<file path="config.mk">
export PLATFORM = asap7
export DESIGN_NAME = alu_core
export DESIGN_NICKNAME = d
export VERILOG_FILES = /design/src/rtl/alu_core.sv
export SDC_FILE = /design/constraint.sdc
export NUM_CORES = 1
export LEC_CHECK = 0
export BUFFER_PORTS_ARGS = -buffer_cell BUFx3_ASAP7_75t_R
export CAP_MARGIN = 20
export CELL_PAD_IN_SITES_DETAIL_PLACEMENT = 0
export CELL_PAD_IN_SITES_GLOBAL_PLACEMENT = 1
export CORE_MARGIN = 0.75
export CORE_UTILIZATION = 48
export CORNER = TC
export CTS_CLUSTER_DIAMETER = 8
export DETAILED_ROUTE_END_ITERATION = 6
export GPL_TIMING_DRIVEN = 0
export PLACE_DENSITY = 0.89
export SYNTH_ARGS = -nofsm -noshare
export SYNTH_HDL_FRONTEND = slang
export SYNTH_SLANG_ARGS = --single-unit
</file>
<file path="constraint.sdc">
# times in ps, capacitances in fF
create_clock -name clk -period 1015 [get_ports clk]
set_clock_uncertainty 20 [all_clocks]
set_input_delay 203 -clock clk [delete_from_list [all_inputs] [get_ports clk]]
set_output_delay 203 -clock clk [all_outputs]
set_load 5 [all_outputs]
</file>
<file path="src/rtl/alu_core.sv">
// ---------------------------------------------------------------------------
// alu_core
//   Unsigned integer ALU with a registered output stage. A result and its
//   carry/zero flags appear one clock after the operands are captured.
//
// Parameters
//   WIDTH      operand/result width in bits (>= 2)
//
// Ports
//   clk        system clock, rising-edge active
//   rst_n      asynchronous active-low reset
//   in_valid   a/b/opcode are valid and are captured at this rising edge
//   a, b       operands (b is unused by NOT, SHL and SHR)
//   opcode     000 ADD, 001 SUB, 010 AND, 011 OR, 100 XOR, 101 NOT,
//              110 SHL, 111 SHR
//   out        registered result
//   carry      registered carry (ADD), borrow (SUB) or shifted-out bit
//   zero       registered flag, set when out is zero
//   out_valid  one-cycle pulse marking a new out/carry/zero
//
// Handshake: in_valid/out_valid form a valid-only stream. There is no ready
// signal in either direction; every in_valid cycle is accepted and its result
// is presented with out_valid exactly one cycle later, so the consumer must
// take the result in that cycle. Between results out/carry/zero hold.
// ---------------------------------------------------------------------------
module alu_core #(
    parameter int WIDTH = 8
) (
    input  logic             clk,
    input  logic             rst_n,
    input  logic             in_valid,
    input  logic [WIDTH-1:0] a,
    input  logic [WIDTH-1:0] b,
    input  logic [2:0]       opcode,
    output logic [WIDTH-1:0] out,
    output logic             carry,
    output logic             zero,
    output logic             out_valid
);

    typedef enum logic [2:0] {
        OP_ADD = 3'b000,
        OP_SUB = 3'b001,
        OP_AND = 3'b010,
        OP_OR  = 3'b011,
        OP_XOR = 3'b100,
        OP_NOT = 3'b101,
        OP_SHL = 3'b110,
        OP_SHR = 3'b111
    } op_e;

    logic [WIDTH-1:0] res_c;
    logic             carry_c;
    logic             zero_c;
    logic [WIDTH:0]   sum_c;
    logic [WIDTH:0]   diff_c;

    // One extra bit on each side so the MSB of the widened result is the
    // carry out (add) or the borrow (subtract, wraps when a < b).
    assign sum_c  = {1'b0, a} + {1'b0, b};
    assign diff_c = {1'b0, a} - {1'b0, b};

    always_comb begin
        res_c   = '0;
        carry_c = 1'b0;
        case (op_e'(opcode))
            OP_ADD: begin
                res_c   = sum_c[WIDTH-1:0];
                carry_c = sum_c[WIDTH];
            end
            OP_SUB: begin
                res_c   = diff_c[WIDTH-1:0];
                carry_c = diff_c[WIDTH];
            end
            OP_AND: res_c = a & b;
            OP_OR:  res_c = a | b;
            OP_XOR: res_c = a ^ b;
            OP_NOT: res_c = ~a;
            OP_SHL: begin
                res_c   = {a[WIDTH-2:0], 1'b0};
                carry_c = a[WIDTH-1];
            end
            OP_SHR: begin
                res_c   = {1'b0, a[WIDTH-1:1]};
                carry_c = a[0];
            end
            default: begin
                res_c   = '0;
                carry_c = 1'b0;
            end
        endcase
    end

    assign zero_c = (res_c == '0);

    // Result registers load only on accepted operations; out_valid simply
    // follows in_valid so it is a one-cycle pulse per operation.
    always_ff @(posedge clk or negedge rst_n) begin
        if (!rst_n) begin
            out       <= '0;
            carry     <= 1'b0;
            zero      <= 1'b0;
            out_valid <= 1'b0;
        end else begin
            out_valid <= in_valid;
            if (in_valid) begin
                out   <= res_c;
                carry <= carry_c;
                zero  <= zero_c;
            end
        end
    end

endmodule

</file>
==> impl_metrics.py, run 1 <==
metrics = {
    "status": {
        "outcome": "completed",
    },
    "critical_path": {
        "end_kind": "flip-flop",
        "reg2reg_depth": 2,
        "cpPeakStageDelay_ps": 38,
        "start_kind": "input pin",
        "worstPathBufferInverterCount": 2,
        "path_cells": "BUFx2 > AND2x2 > MAJx2 > MAJx2 > FAx1 > INVx1 > MAJx2 > AO21x1 > AOI21x1 > AND4x1 > OA211x2 > AO32x1",
        "path_depth": 12,
        "required_ps": 1017,
        "crit_top_cell": "MAJx2",
        "path_delay_family": "adder cells",
        "cp_slowest_cell": "AND4x1",
        "critPathMaxFanout": 8,
        "worstSetupPathType": "input pin to flip-flop",
        "worstPathArrival_ps": 532,
    },
    "floorplanning": {
        "core_area_um2": 54.7,
        "start_util": 0.501,
        "ios": 33,
        "die_h_um": 9.05,
        "rows": 27,
        "die_w_um": 9.05,
        "die-area_um2": 82.0,
    },
    "yosys": {
        "synth_cells": 240,
        "synthDistinctLibCells": 39,
        "postSynthAreaPerCell_um2": 0.114,
        "async_flop_share": 1.00,
        "ys_ff_latch": 11,
        "syn-cell-area_um2": 27.4,
        "ys_seq_area_frac": 0.152,
        "synth_area_leaders": "DFFASRHQNx1 (15%), AO21x1 (6.1%), MAJx2 (5.7%)",
        "yosysWarnings": 1,
        "yosysTopAreaCell": "DFFASRHQNx1",
        "synth_top_flop_cell": "DFFASRHQNx1",
        "synth.top_cell.area_share": 0.152,
    },
    "clock_network": {
        "cts_buffers": 3,
        "cts_hold_buf": 0,
        "clock_path_buffers": 2,
        "cts_resized": 0,
        "htreeDepth": 1,
        "cts.sinks": 11,
        "clk_pin_slew_ps": 21,
        "cts_root_buffer": "BUFx2",
        "cts_tree": "done",
        "post-cts-setup-buffers": 0,
        "clk_latency_ps": 40,
    },
    "power": {
        "power_density_mw_per_mm2": 1830,
        "switching_share": 0.422,
        "peakVddDrop_mv": 0.316,
        "intPower_uw": 33.6,
        "p_leak_uw": 0.0221,
        "clock_power_share": 0.140,
        "power.switching_uw": 24.5,
        "power_frac_comb": 0.635,
        "seqPwrFrac": 0.224,
    },
    "timing": {
        "period_needed_ps": 530,
        "layout_setup_ws_ps": 485,
        "worst_slew_pin_slew_ps": 80.3,
        "setup_tns_ps": 0,
        "finalSetupViolCount": 0,
        "fmax_ghz": 1.89,
        "hold_violations": 0,
        "period_share": 0.522,
        "maxSlewHeadroom": 0.749,
        "rsz0062_at_grt": "no",
        "maxSlewViolCount": 0,
    },
    "placement": {
        "placed_area_um2": 31.4,
        "pre_cts_ws_ps": 439,
        "dp_hpwl_um": 468,
        "portBuffers": 23,
        "place_congestion": 0.537,
    },
    "drt": {
        "wl_per_cell_um": 1.73,
        "drtPass1Iterations": 4,
        "m2Wirelength_um": 227,
        "drt-vias-per-instance": 6.83,
        "m3_length_um": 287,
        "drc_errors": 0,
        "route.vias.total": 2262,
        "wl_m4_um": 49,
        "drtIter0Drc": 50,
        "postRouteAntennaNets": 0,
        "wl_um": 574,
    },
    "global_route": {
        "globalRouteOverflowTotal": 0,
        "track_usage": 0.0904,
        "grt_pass1_wl_um": 937,
        "grt_max_degree": 12,
        "grt_pass1_vias": 2032,
    },
    "cells_and_area": {
        "layout.nets": 303,
        "fillCellCount": 347,
        "final_common_cell": "INVx1",
        "final_cell_area_um2": 31.7,
        "multi_input_area_um2": 20.1,
        "area_delta_synth_final_pct": 15.8,
        "register_area_um2": 4.17,
        "final_core_util": 0.580,
        "antenna_cells": 0,
        "drive_gt1_frac": 0.412,
        "layout_common_cells": "INVx1 (32), BUFx3 (29), AO21x1 (19)",
    },
    "min_path": {
        "worstHoldPathType": "flip-flop to flip-flop",
        "min_path_cells": 1,
    },
    "job": {
        "cap_violations": 0,
    },
}
==> power groups by stage <==
| stage | registers [µW] | logic, µW | clock network (µW) |
|---|---|---|---|
| floorplan | 13.3 | 29.8 | 0 |
| global placement | 13.3 | 36.8 | 0 |
| detailed placement | 13.4 | 36.9 | 0 |
| CTS | 13.1 | 36.9 | 8.08 |
| global route | 13.2 | 38.7 | 8.30 |
| finish | 13.1 | 36.9 | 8.17 |
==> path summary, 6_finish.rpt <==
path / from / endpoint / slack, ps
worst max-delay path: a[0] / zero$_DFFE_PN0P_ / 485
worst min register to register: carry$_DFFE_PN0P_ / carry$_DFFE_PN0P_ / 38
min in group asynchronous: rst_n / out[7]$_DFFE_PN0P_ / 134
max in group asynchronous: rst_n / out[1]$_DFFE_PN0P_ / 827
worst min-delay path: carry$_DFFE_PN0P_ / carry$_DFFE_PN0P_ / 38
worst max register to register: out[7]$_DFFE_PN0P_ / out[7]$_DFFE_PN0P_ / 878
==> Yosys cell counts, drive strengths merged, types with 5 or more instances <==
master and n:
BUF 19, OR3 6, MAJ 12, XNOR2 8, AO32 9, AO21 20, DFFASRHQN 11, INV 33
AND3 12, AOI21 5, AND2 16, AO221 6, NOR2 9, NAND2 15, AO22 5, OA211 5
OA21 11, OR2 6
==> kinds of logic after synthesis <==
family | after synthesis | synth area share
AOI/OAI and AO/OA | 80 | 0.356
and+or+nand+nor | 69 | 0.228
buffers and inverters | 52 | 0.111
adders and majority gates | 15 | 0.0798
xor gates and xnor gates | 12 | 0.0713
DFF | 11 | 0.152
other | 1 | 0.00160
==> registers in the layout (all words and copies together) (netlist names) <==
name,count
carry,1
out,8
out_valid,1
zero,1
==> area by class of cell <==
class	count	area share
inverters	33	0.0460
clock buffers	4	0.00920
plain buffers	19	0.0501
tie cells	11	0.0152
repair buffers	23	0.0634
well taps	54	0.0497
multi-input cells	176	0.635
flip-flops and latches	11	0.131
==> stage by stage <==
step | power, µW | hold WS, ps | std cells
global placement | 50.1 | 37.2 | 327
finish | 58.2 | 37.9 | 331
detailed placement | 50.3 | 39.4 | 327
CTS | 58.1 | 38.5 | 331
floorplan | 43.1 | 35.2 | 250
global route | 60.2 | 40.2 | 331
==> metal layers <==
metal  vias to the layer above  GRT usage  share of wire
M1                         897          -              -
M2                        1221      0.214           0.40
M3                         132      0.191           0.50
M4                          12     0.0119          0.085
M5                           0     0.0168          0.016
M6                           0          0              0
M7                           -          0              0
(Power assumes the default switching activity.)
==> inputs of run 2 (changes only) <==
--- a/config.mk
+++ b/config.mk
@@ -10,12 +10,12 @@
 export CELL_PAD_IN_SITES_DETAIL_PLACEMENT = 0
 export CELL_PAD_IN_SITES_GLOBAL_PLACEMENT = 1
 export CORE_MARGIN = 0.75
-export CORE_UTILIZATION = 48
+export CORE_UTILIZATION = 45
 export CORNER = TC
 export CTS_CLUSTER_DIAMETER = 8
 export DETAILED_ROUTE_END_ITERATION = 6
 export GPL_TIMING_DRIVEN = 0
-export PLACE_DENSITY = 0.89
+export PLACE_DENSITY = 0.84
 export SYNTH_ARGS = -nofsm -noshare
 export SYNTH_HDL_FRONTEND = slang
 export SYNTH_SLANG_ARGS = --single-unit
==> constraint.sdc (replaced) <==
# times in ps, capacitances in fF
create_clock -name clk -period 520 [get_ports clk]
set_clock_uncertainty 20 [all_clocks]
set_input_delay 104 -clock clk [delete_from_list [all_inputs] [get_ports clk]]
set_output_delay 104 -clock clk [all_outputs]
set_load 5 [all_outputs]
==> impl_metrics.py, run 2 (synthesis gave the netlist of run 1 again) <==
metrics = {
    "critical_path": {
        "crit_top_cell": "MAJx2",
        "path_delay_family": "adder cells",
        "reg2reg_depth": 2,
        "required_ps": 521,
        "critPathMaxFanout": 8,
        "start_kind": "input pin",
        "path_cells": "BUFx2 > AND2x2 > MAJx2 > MAJx2 > FAx1 > INVx1 > MAJx2 > AO21x1 > AOI21x1 > AND4x1 > OA211x2 > AO32x1",
        "worstSetupPathType": "input pin to flip-flop",
        "cp_slowest_cell": "AND4x1",
        "cpPeakStageDelay_ps": 38,
        "worstPathArrival_ps": 434,
        "worstPathBufferInverterCount": 2,
        "path_depth": 12,
        "end_kind": "flip-flop",
    },
    "cells_and_area": {
        "finalNonFillerCells": 333,
        "multi_input_area_um2": 20.1,
        "drive_gt1_frac": 0.412,
        "final_core_util": 0.540,
        "antenna_cells": 0,
        "layout.nets": 303,
        "final_cell_area_um2": 31.8,
        "largest_reg_flops": 8,
        "register_area_um2": 4.17,
        "largest-register": "out",
        "area_delta_synth_final_pct": 16.0,
        "fillCellCount": 354,
        "final_common_cell": "INVx1",
        "layout_common_cells": "INVx1 (32), BUFx3 (29), AO21x1 (19)",
    },
    "power": {
        "intPower_uw": 65.6,
        "clock_power_share": 0.137,
        "power.switching_uw": 47.6,
        "peakVddDrop_mv": 0.621,
        "power_frac_comb": 0.638,
        "switching_share": 0.420,
        "seqPwrFrac": 0.225,
        "p_leak_uw": 0.0221,
        "power_density_mw_per_mm2": 3560,
    },
    "floorplanning": {
        "die_h_um": 9.30,
        "rows": 28,
        "die-area_um2": 86.5,
        "start_util": 0.466,
        "die_w_um": 9.30,
        "ios": 33,
        "core_area_um2": 58.8,
    },
    "clock_network": {
        "cts_buffers": 3,
        "cts.sinks": 11,
        "htreeDepth": 1,
        "clock_path_buffers": 2,
        "post-cts-setup-buffers": 0,
        "clk_pin_slew_ps": 19,
        "cts_hold_buf": 0,
        "cts_root_buffer": "BUFx2",
        "cts_resized": 0,
        "clk_latency_ps": 39,
        "cts_tree": "done",
    },
    "drt": {
        "postRouteAntennaNets": 0,
        "drt-vias-per-instance": 6.92,
        "drtIter0Drc": 33,
        "route.vias.total": 2303,
        "wl_um": 579,
        "drtPass1Iterations": 4,
        "wl_per_cell_um": 1.74,
        "drc_errors": 0,
    },
    "timing": {
        "hold_violations": 0,
        "fmax_ghz": 2.31,
        "maxSlewViolCount": 0,
        "rsz0062_at_grt": "no",
        "worst_slew_pin_slew_ps": 79.1,
        "finalSetupViolCount": 0,
        "period_needed_ps": 432,
        "period_share": 0.832,
        "maxSlewHeadroom": 0.753,
        "setup_tns_ps": 0,
    },
    "global_route": {
        "globalRouteOverflowTotal": 0,
        "grt_pass1_vias": 2096,
        "grt_pass1_wl_um": 951,
        "track_usage": 0.0834,
        "grt_max_degree": 12,
    },
    "status": {
        "outcome": "completed",
    },
    "job": {
        "cap_violations": 0,
    },
    "min_path": {
        "worstHoldPathType": "input pin to asynchronous set/reset pin",
    },
    "placement": {
        "place_congestion": 0.527,
        "portBuffers": 23,
        "dp_hpwl_um": 461,
        "placed_cells": 329,
        "placed_area_um2": 31.5,
    },
}
run 2: cell counts in the layout (fill, tap and decap cells not counted):
No cell type changed its count.
run 2: area by class of cell:
cell class                      instances  area share
Multi-Input combinational cell        176       0.634
Sequential cell                        11       0.131
Timing Repair Buffer                   23      0.0633
Tap cell                               56      0.0514
Buffer                                 19      0.0500
Inverter                               33      0.0459
Tie cell                               11      0.0151
Clock buffer                            4     0.00918
run 2: layer usage:
layer	GRT usage	routed length (µm)	share of wire
M2	0.191	224	0.39
M3	0.175	290	0.50
M4	0.0160	53	0.092
M5	0.0182	10	0.017
M6	0	0	0
M7	0	0	0
run 2: final timing paths:
| path | from | end | slack (ps) |
|---|---|---|---|
| setup / recovery | a[0] | zero$_DFFE_PN0P_ | 88 |
| hold / removal | rst_n | out[2]$_DFFE_PN0P_ | 36 |
| setup reg to reg | out[7]$_DFFE_PN0P_ | out[7]$_DFFE_PN0P_ | 383 |
| hold reg to reg | carry$_DFFE_PN0P_ | carry$_DFFE_PN0P_ | 36 |
| max in group asynchronous | rst_n | out[3]$_DFFE_PN0P_ | 430 |
| min in group clk | carry$_DFFE_PN0P_ | carry$_DFFE_PN0P_ | 36 |
run 2: per-stage QoR:
step | worst slack, ps | total power [µW] | hold WS (ps)
detailed placement | 39.9 | 98.1 | 37.8
floorplan | 66.4 | 84.0 | 35.2
global route | 81.7 | 118 | 33.2
finish | 87.6 | 113 | 35.8
CTS | 86.5 | 113 | 35.5
global placement | 43.6 | 97.8 | 37.4
run 2: power groups by stage:
stage	sequential [µW]	combinational [µW]	clock, µW
2_1_floorplan	25.9	58.2	0
3_3_place_gp	26.0	71.9	0
3_5_place_dp	26.0	72.1	0
4_1_cts	25.5	72.2	15.7
5_1_grt	25.7	75.6	17.0
6_report	25.5	72.2	15.6
==> inputs of run 3 (changes only) <==
--- a/config.mk
+++ b/config.mk
@@ -5,6 +5,7 @@
 export SDC_FILE = /design/constraint.sdc
 export NUM_CORES = 1
 export LEC_CHECK = 0
+export ABC_AREA = 1
 export BUFFER_PORTS_ARGS = -buffer_cell BUFx3_ASAP7_75t_R
 export CAP_MARGIN = 20
 export CELL_PAD_IN_SITES_DETAIL_PLACEMENT = 0
==> constraint.sdc (replaced) <==
# times in ps, capacitances in fF
create_clock -name clk -period 409 [get_ports clk]
set_clock_uncertainty 20 [all_clocks]
set_input_delay 81.8 -clock clk [delete_from_list [all_inputs] [get_ports clk]]
set_output_delay 81.8 -clock clk [all_outputs]
set_load 5 [all_outputs]
==> impl_metrics.py, run 3 <==
metrics = {
    "critical_path": {
        "worstSetupPathType": "input pin to flip-flop",
        "required_ps": 422,
        "end_kind": "flip-flop",
        "critPathMaxFanout": 4,
        "worstPathArrival_ps": 379,
        "start_kind": "input pin",
    },
    "drt": {
        "drc_errors": 0,
        "route.vias.total": 2065,
        "wl_m4_um": 30,
        "wl_per_cell_um": 1.41,
        "drtIter0Drc": 20,
        "m2Wirelength_um": 209,
        "drtPass1Iterations": 4,
        "m3_length_um": 255,
        "drt-vias-per-instance": 5.78,
        "wl_um": 504,
        "postRouteAntennaNets": 0,
    },
    "power": {
        "switching_share": 0.470,
        "seqPwrFrac": 0.223,
        "power_density_mw_per_mm2": 4240,
        "peakVddDrop_mv": 0.830,
        "intPower_uw": 74.9,
        "power_frac_comb": 0.638,
        "p_leak_uw": 0.0229,
        "clock_power_share": 0.139,
        "power.switching_uw": 66.5,
    },
    "clock_network": {
        "clk_latency_ps": 39,
        "htreeDepth": 1,
        "cts_resized": 0,
        "cts_root_buffer": "BUFx2",
        "post-cts-setup-buffers": 0,
        "cts_buffers": 3,
        "cts_tree": "done",
        "clock_path_buffers": 2,
        "cts_hold_buf": 0,
        "clk_pin_slew_ps": 19,
        "cts.sinks": 11,
    },
    "global_route": {
        "track_usage": 0.0727,
        "globalRouteOverflowTotal": 0,
        "grt_max_degree": 12,
        "grt_pass1_vias": 1920,
        "grt_pass1_wl_um": 832,
    },
    "floorplanning": {
        "rows": 29,
        "die-area_um2": 89.4,
        "start_util": 0.458,
        "ios": 33,
        "die_w_um": 9.45,
        "die_h_um": 9.45,
        "core_area_um2": 62.2,
    },
    "placement": {
        "portBuffers": 28,
        "place_congestion": 0.539,
        "placed_area_um2": 33.1,
        "placed_cells": 353,
        "dp_hpwl_um": 440,
    },
    "yosys": {
        "synth_cells": 257,
        "synth.top_cell.area_share": 0.146,
        "ys_ff_latch": 11,
        "yosys-top-cells-count": "NOR2x1 (42), INVx1 (39), NAND2x1 (32)",
        "yosysMostFrequentCell": "NOR2x1",
        "synth_top_flop_cell": "DFFASRHQNx1",
        "yosysTopAreaCell": "DFFASRHQNx1",
        "yosysWarnings": 1,
        "ys_seq_area_frac": 0.146,
        "synth_area_leaders": "DFFASRHQNx1 (15%), NOR2x1 (13%), NAND2x1 (9.8%)",
        "synthDistinctLibCells": 37,
        "syn-cell-area_um2": 28.5,
        "async_flop_share": 1.00,
        "postSynthAreaPerCell_um2": 0.111,
    },
    "cells_and_area": {
        "drive_gt1_frac": 0.268,
        "largest_reg_flops": 8,
        "final_common_cell": "NOR2x1",
        "area_delta_synth_final_pct": 17.1,
        "largest-register": "out",
        "layout_common_cells": "NOR2x1 (42), INVx1 (39), NAND2x1 (32)",
        "final_cell_area_um2": 33.3,
        "antenna_cells": 0,
        "finalNonFillerCells": 357,
        "layout.nets": 325,
    },
    "timing": {
        "hold_ws_ps": 13.9,
        "hold_violations": 0,
        "period_needed_ps": 366,
        "worst_slew_pin_slew_ps": 64.2,
        "period_share": 0.894,
        "rsz0062_at_grt": "no",
        "fmax_ghz": 2.73,
        "finalSetupViolCount": 0,
        "setup_tns_ps": 0,
        "maxSlewViolCount": 0,
        "maxSlewHeadroom": 0.799,
    },
    "job": {
        "cap_violations": 0,
    },
    "status": {
        "outcome": "completed",
    },
    "min_path": {
        "worstHoldPathType": "input pin to asynchronous set/reset pin",
    },
}
## run 3: cell types whose count changed after synthesis, moves of 9 or more
| cell | previous run | this run |
|---|---|---|
| NAND2x1 | 15 | 32 |
| AND3x1 | 12 | 2 |
| AO32x1 | 9 | 0 |
| OAI21x1 | 3 | 15 |
| NOR2x1 | 9 | 42 |
| BUFx2 | 11 | 1 |
| AOI21x1 | 5 | 19 |
| MAJx2 | 12 | 1 |
## run 3: cell type report
cell class,instances,area (µm²)
well taps,58,1.69
repair buffers,28,2.45
flip-flops and latches,11,4.17
multi-input cells,193,21.3
clock buffers,4,0.292
inverters,45,2.10
fillers,374,28.8
plain buffers,7,0.860
tie cells,11,0.481
## run 3: critical path: stages
cell and delay, ps:
BUFx3 19, NAND2x1 28, OAI21x1 19, AOI21x1 19
INVx1 15, FAx1 54, NOR2x1 18, NOR2x1 16
NAND3x1 18, NOR2x1 21, NAND2x1 20, NOR3x1 17
NAND3x1 18, OAI21x1 12
## run 3: final timing paths
kind	from	endpoint	slack, ps	cells after the start
setup / recovery	a[0]	zero$_DFFE_PN0P_	43	14
hold / removal	rst_n	out[1]$_DFFE_PN0P_	14	1
setup reg to reg	carry$_DFFE_PN0P_	carry$_DFFE_PN0P_	268	3
hold reg to reg	out[7]$_DFFE_PN0P_	out[7]$_DFFE_PN0P_	48	3
max in group asynchronous	rst_n	out[7]$_DFFE_PN0P_	340	1
min in group clk	in_valid	out_valid$_DFF_PN0_	23	1
## run 3: cells by family (layout without fill, tap and decap cells)
logic type | Yosys count | after routing | share of synthesized area
AND/OR/NAND/NOR | 120 | 120 | 0.433
AO/OA/AOI/OAI | 64 | 64 | 0.260
buffers and inverters | 52 | 84 | 0.104
flip-flops | 11 | 11 | 0.146
XOR/XNOR | 5 | 5 | 0.0287
adder cells (fa/ha/maj) | 4 | 4 | 0.0261
other | 1 | 11 | 0.00154
## run 3: stage by stage
step           total power, µW  worst slack (ps)   util
5_1_grt                    147              28.1  0.536
3_3_place_gp               122              2.88  0.532
2_1_floorplan              103              32.0      -
4_1_cts                    142              42.9  0.536
6_report                   141              43.3  0.536
3_5_place_dp               123             0.931  0.532
## run 3: metal layers
metal / vias up / part of all wire / GRT usage
M7: - / 0 / 0
M1: 881 / - / -
M4: 17 / 0.060 / 0.0116
M3: 72 / 0.51 / 0.157
M2: 1095 / 0.41 / 0.166
M5: 0 / 0.016 / 0.0145
M6: 0 / 0 / 0
## run 3: power by group through the flow
| stage | clock network [µW] | registers [µW] | logic [µW] |
|---|---|---|---|
| after floorplan | 0 | 32.1 | 71.3 |
| after global placement | 0 | 32.2 | 90.2 |
| after detailed placement | 0 | 32.3 | 90.7 |
| after CTS | 20.0 | 31.6 | 90.8 |
| after global routing | 20.9 | 31.8 | 94.8 |
| final | 19.6 | 31.6 | 90.3 |
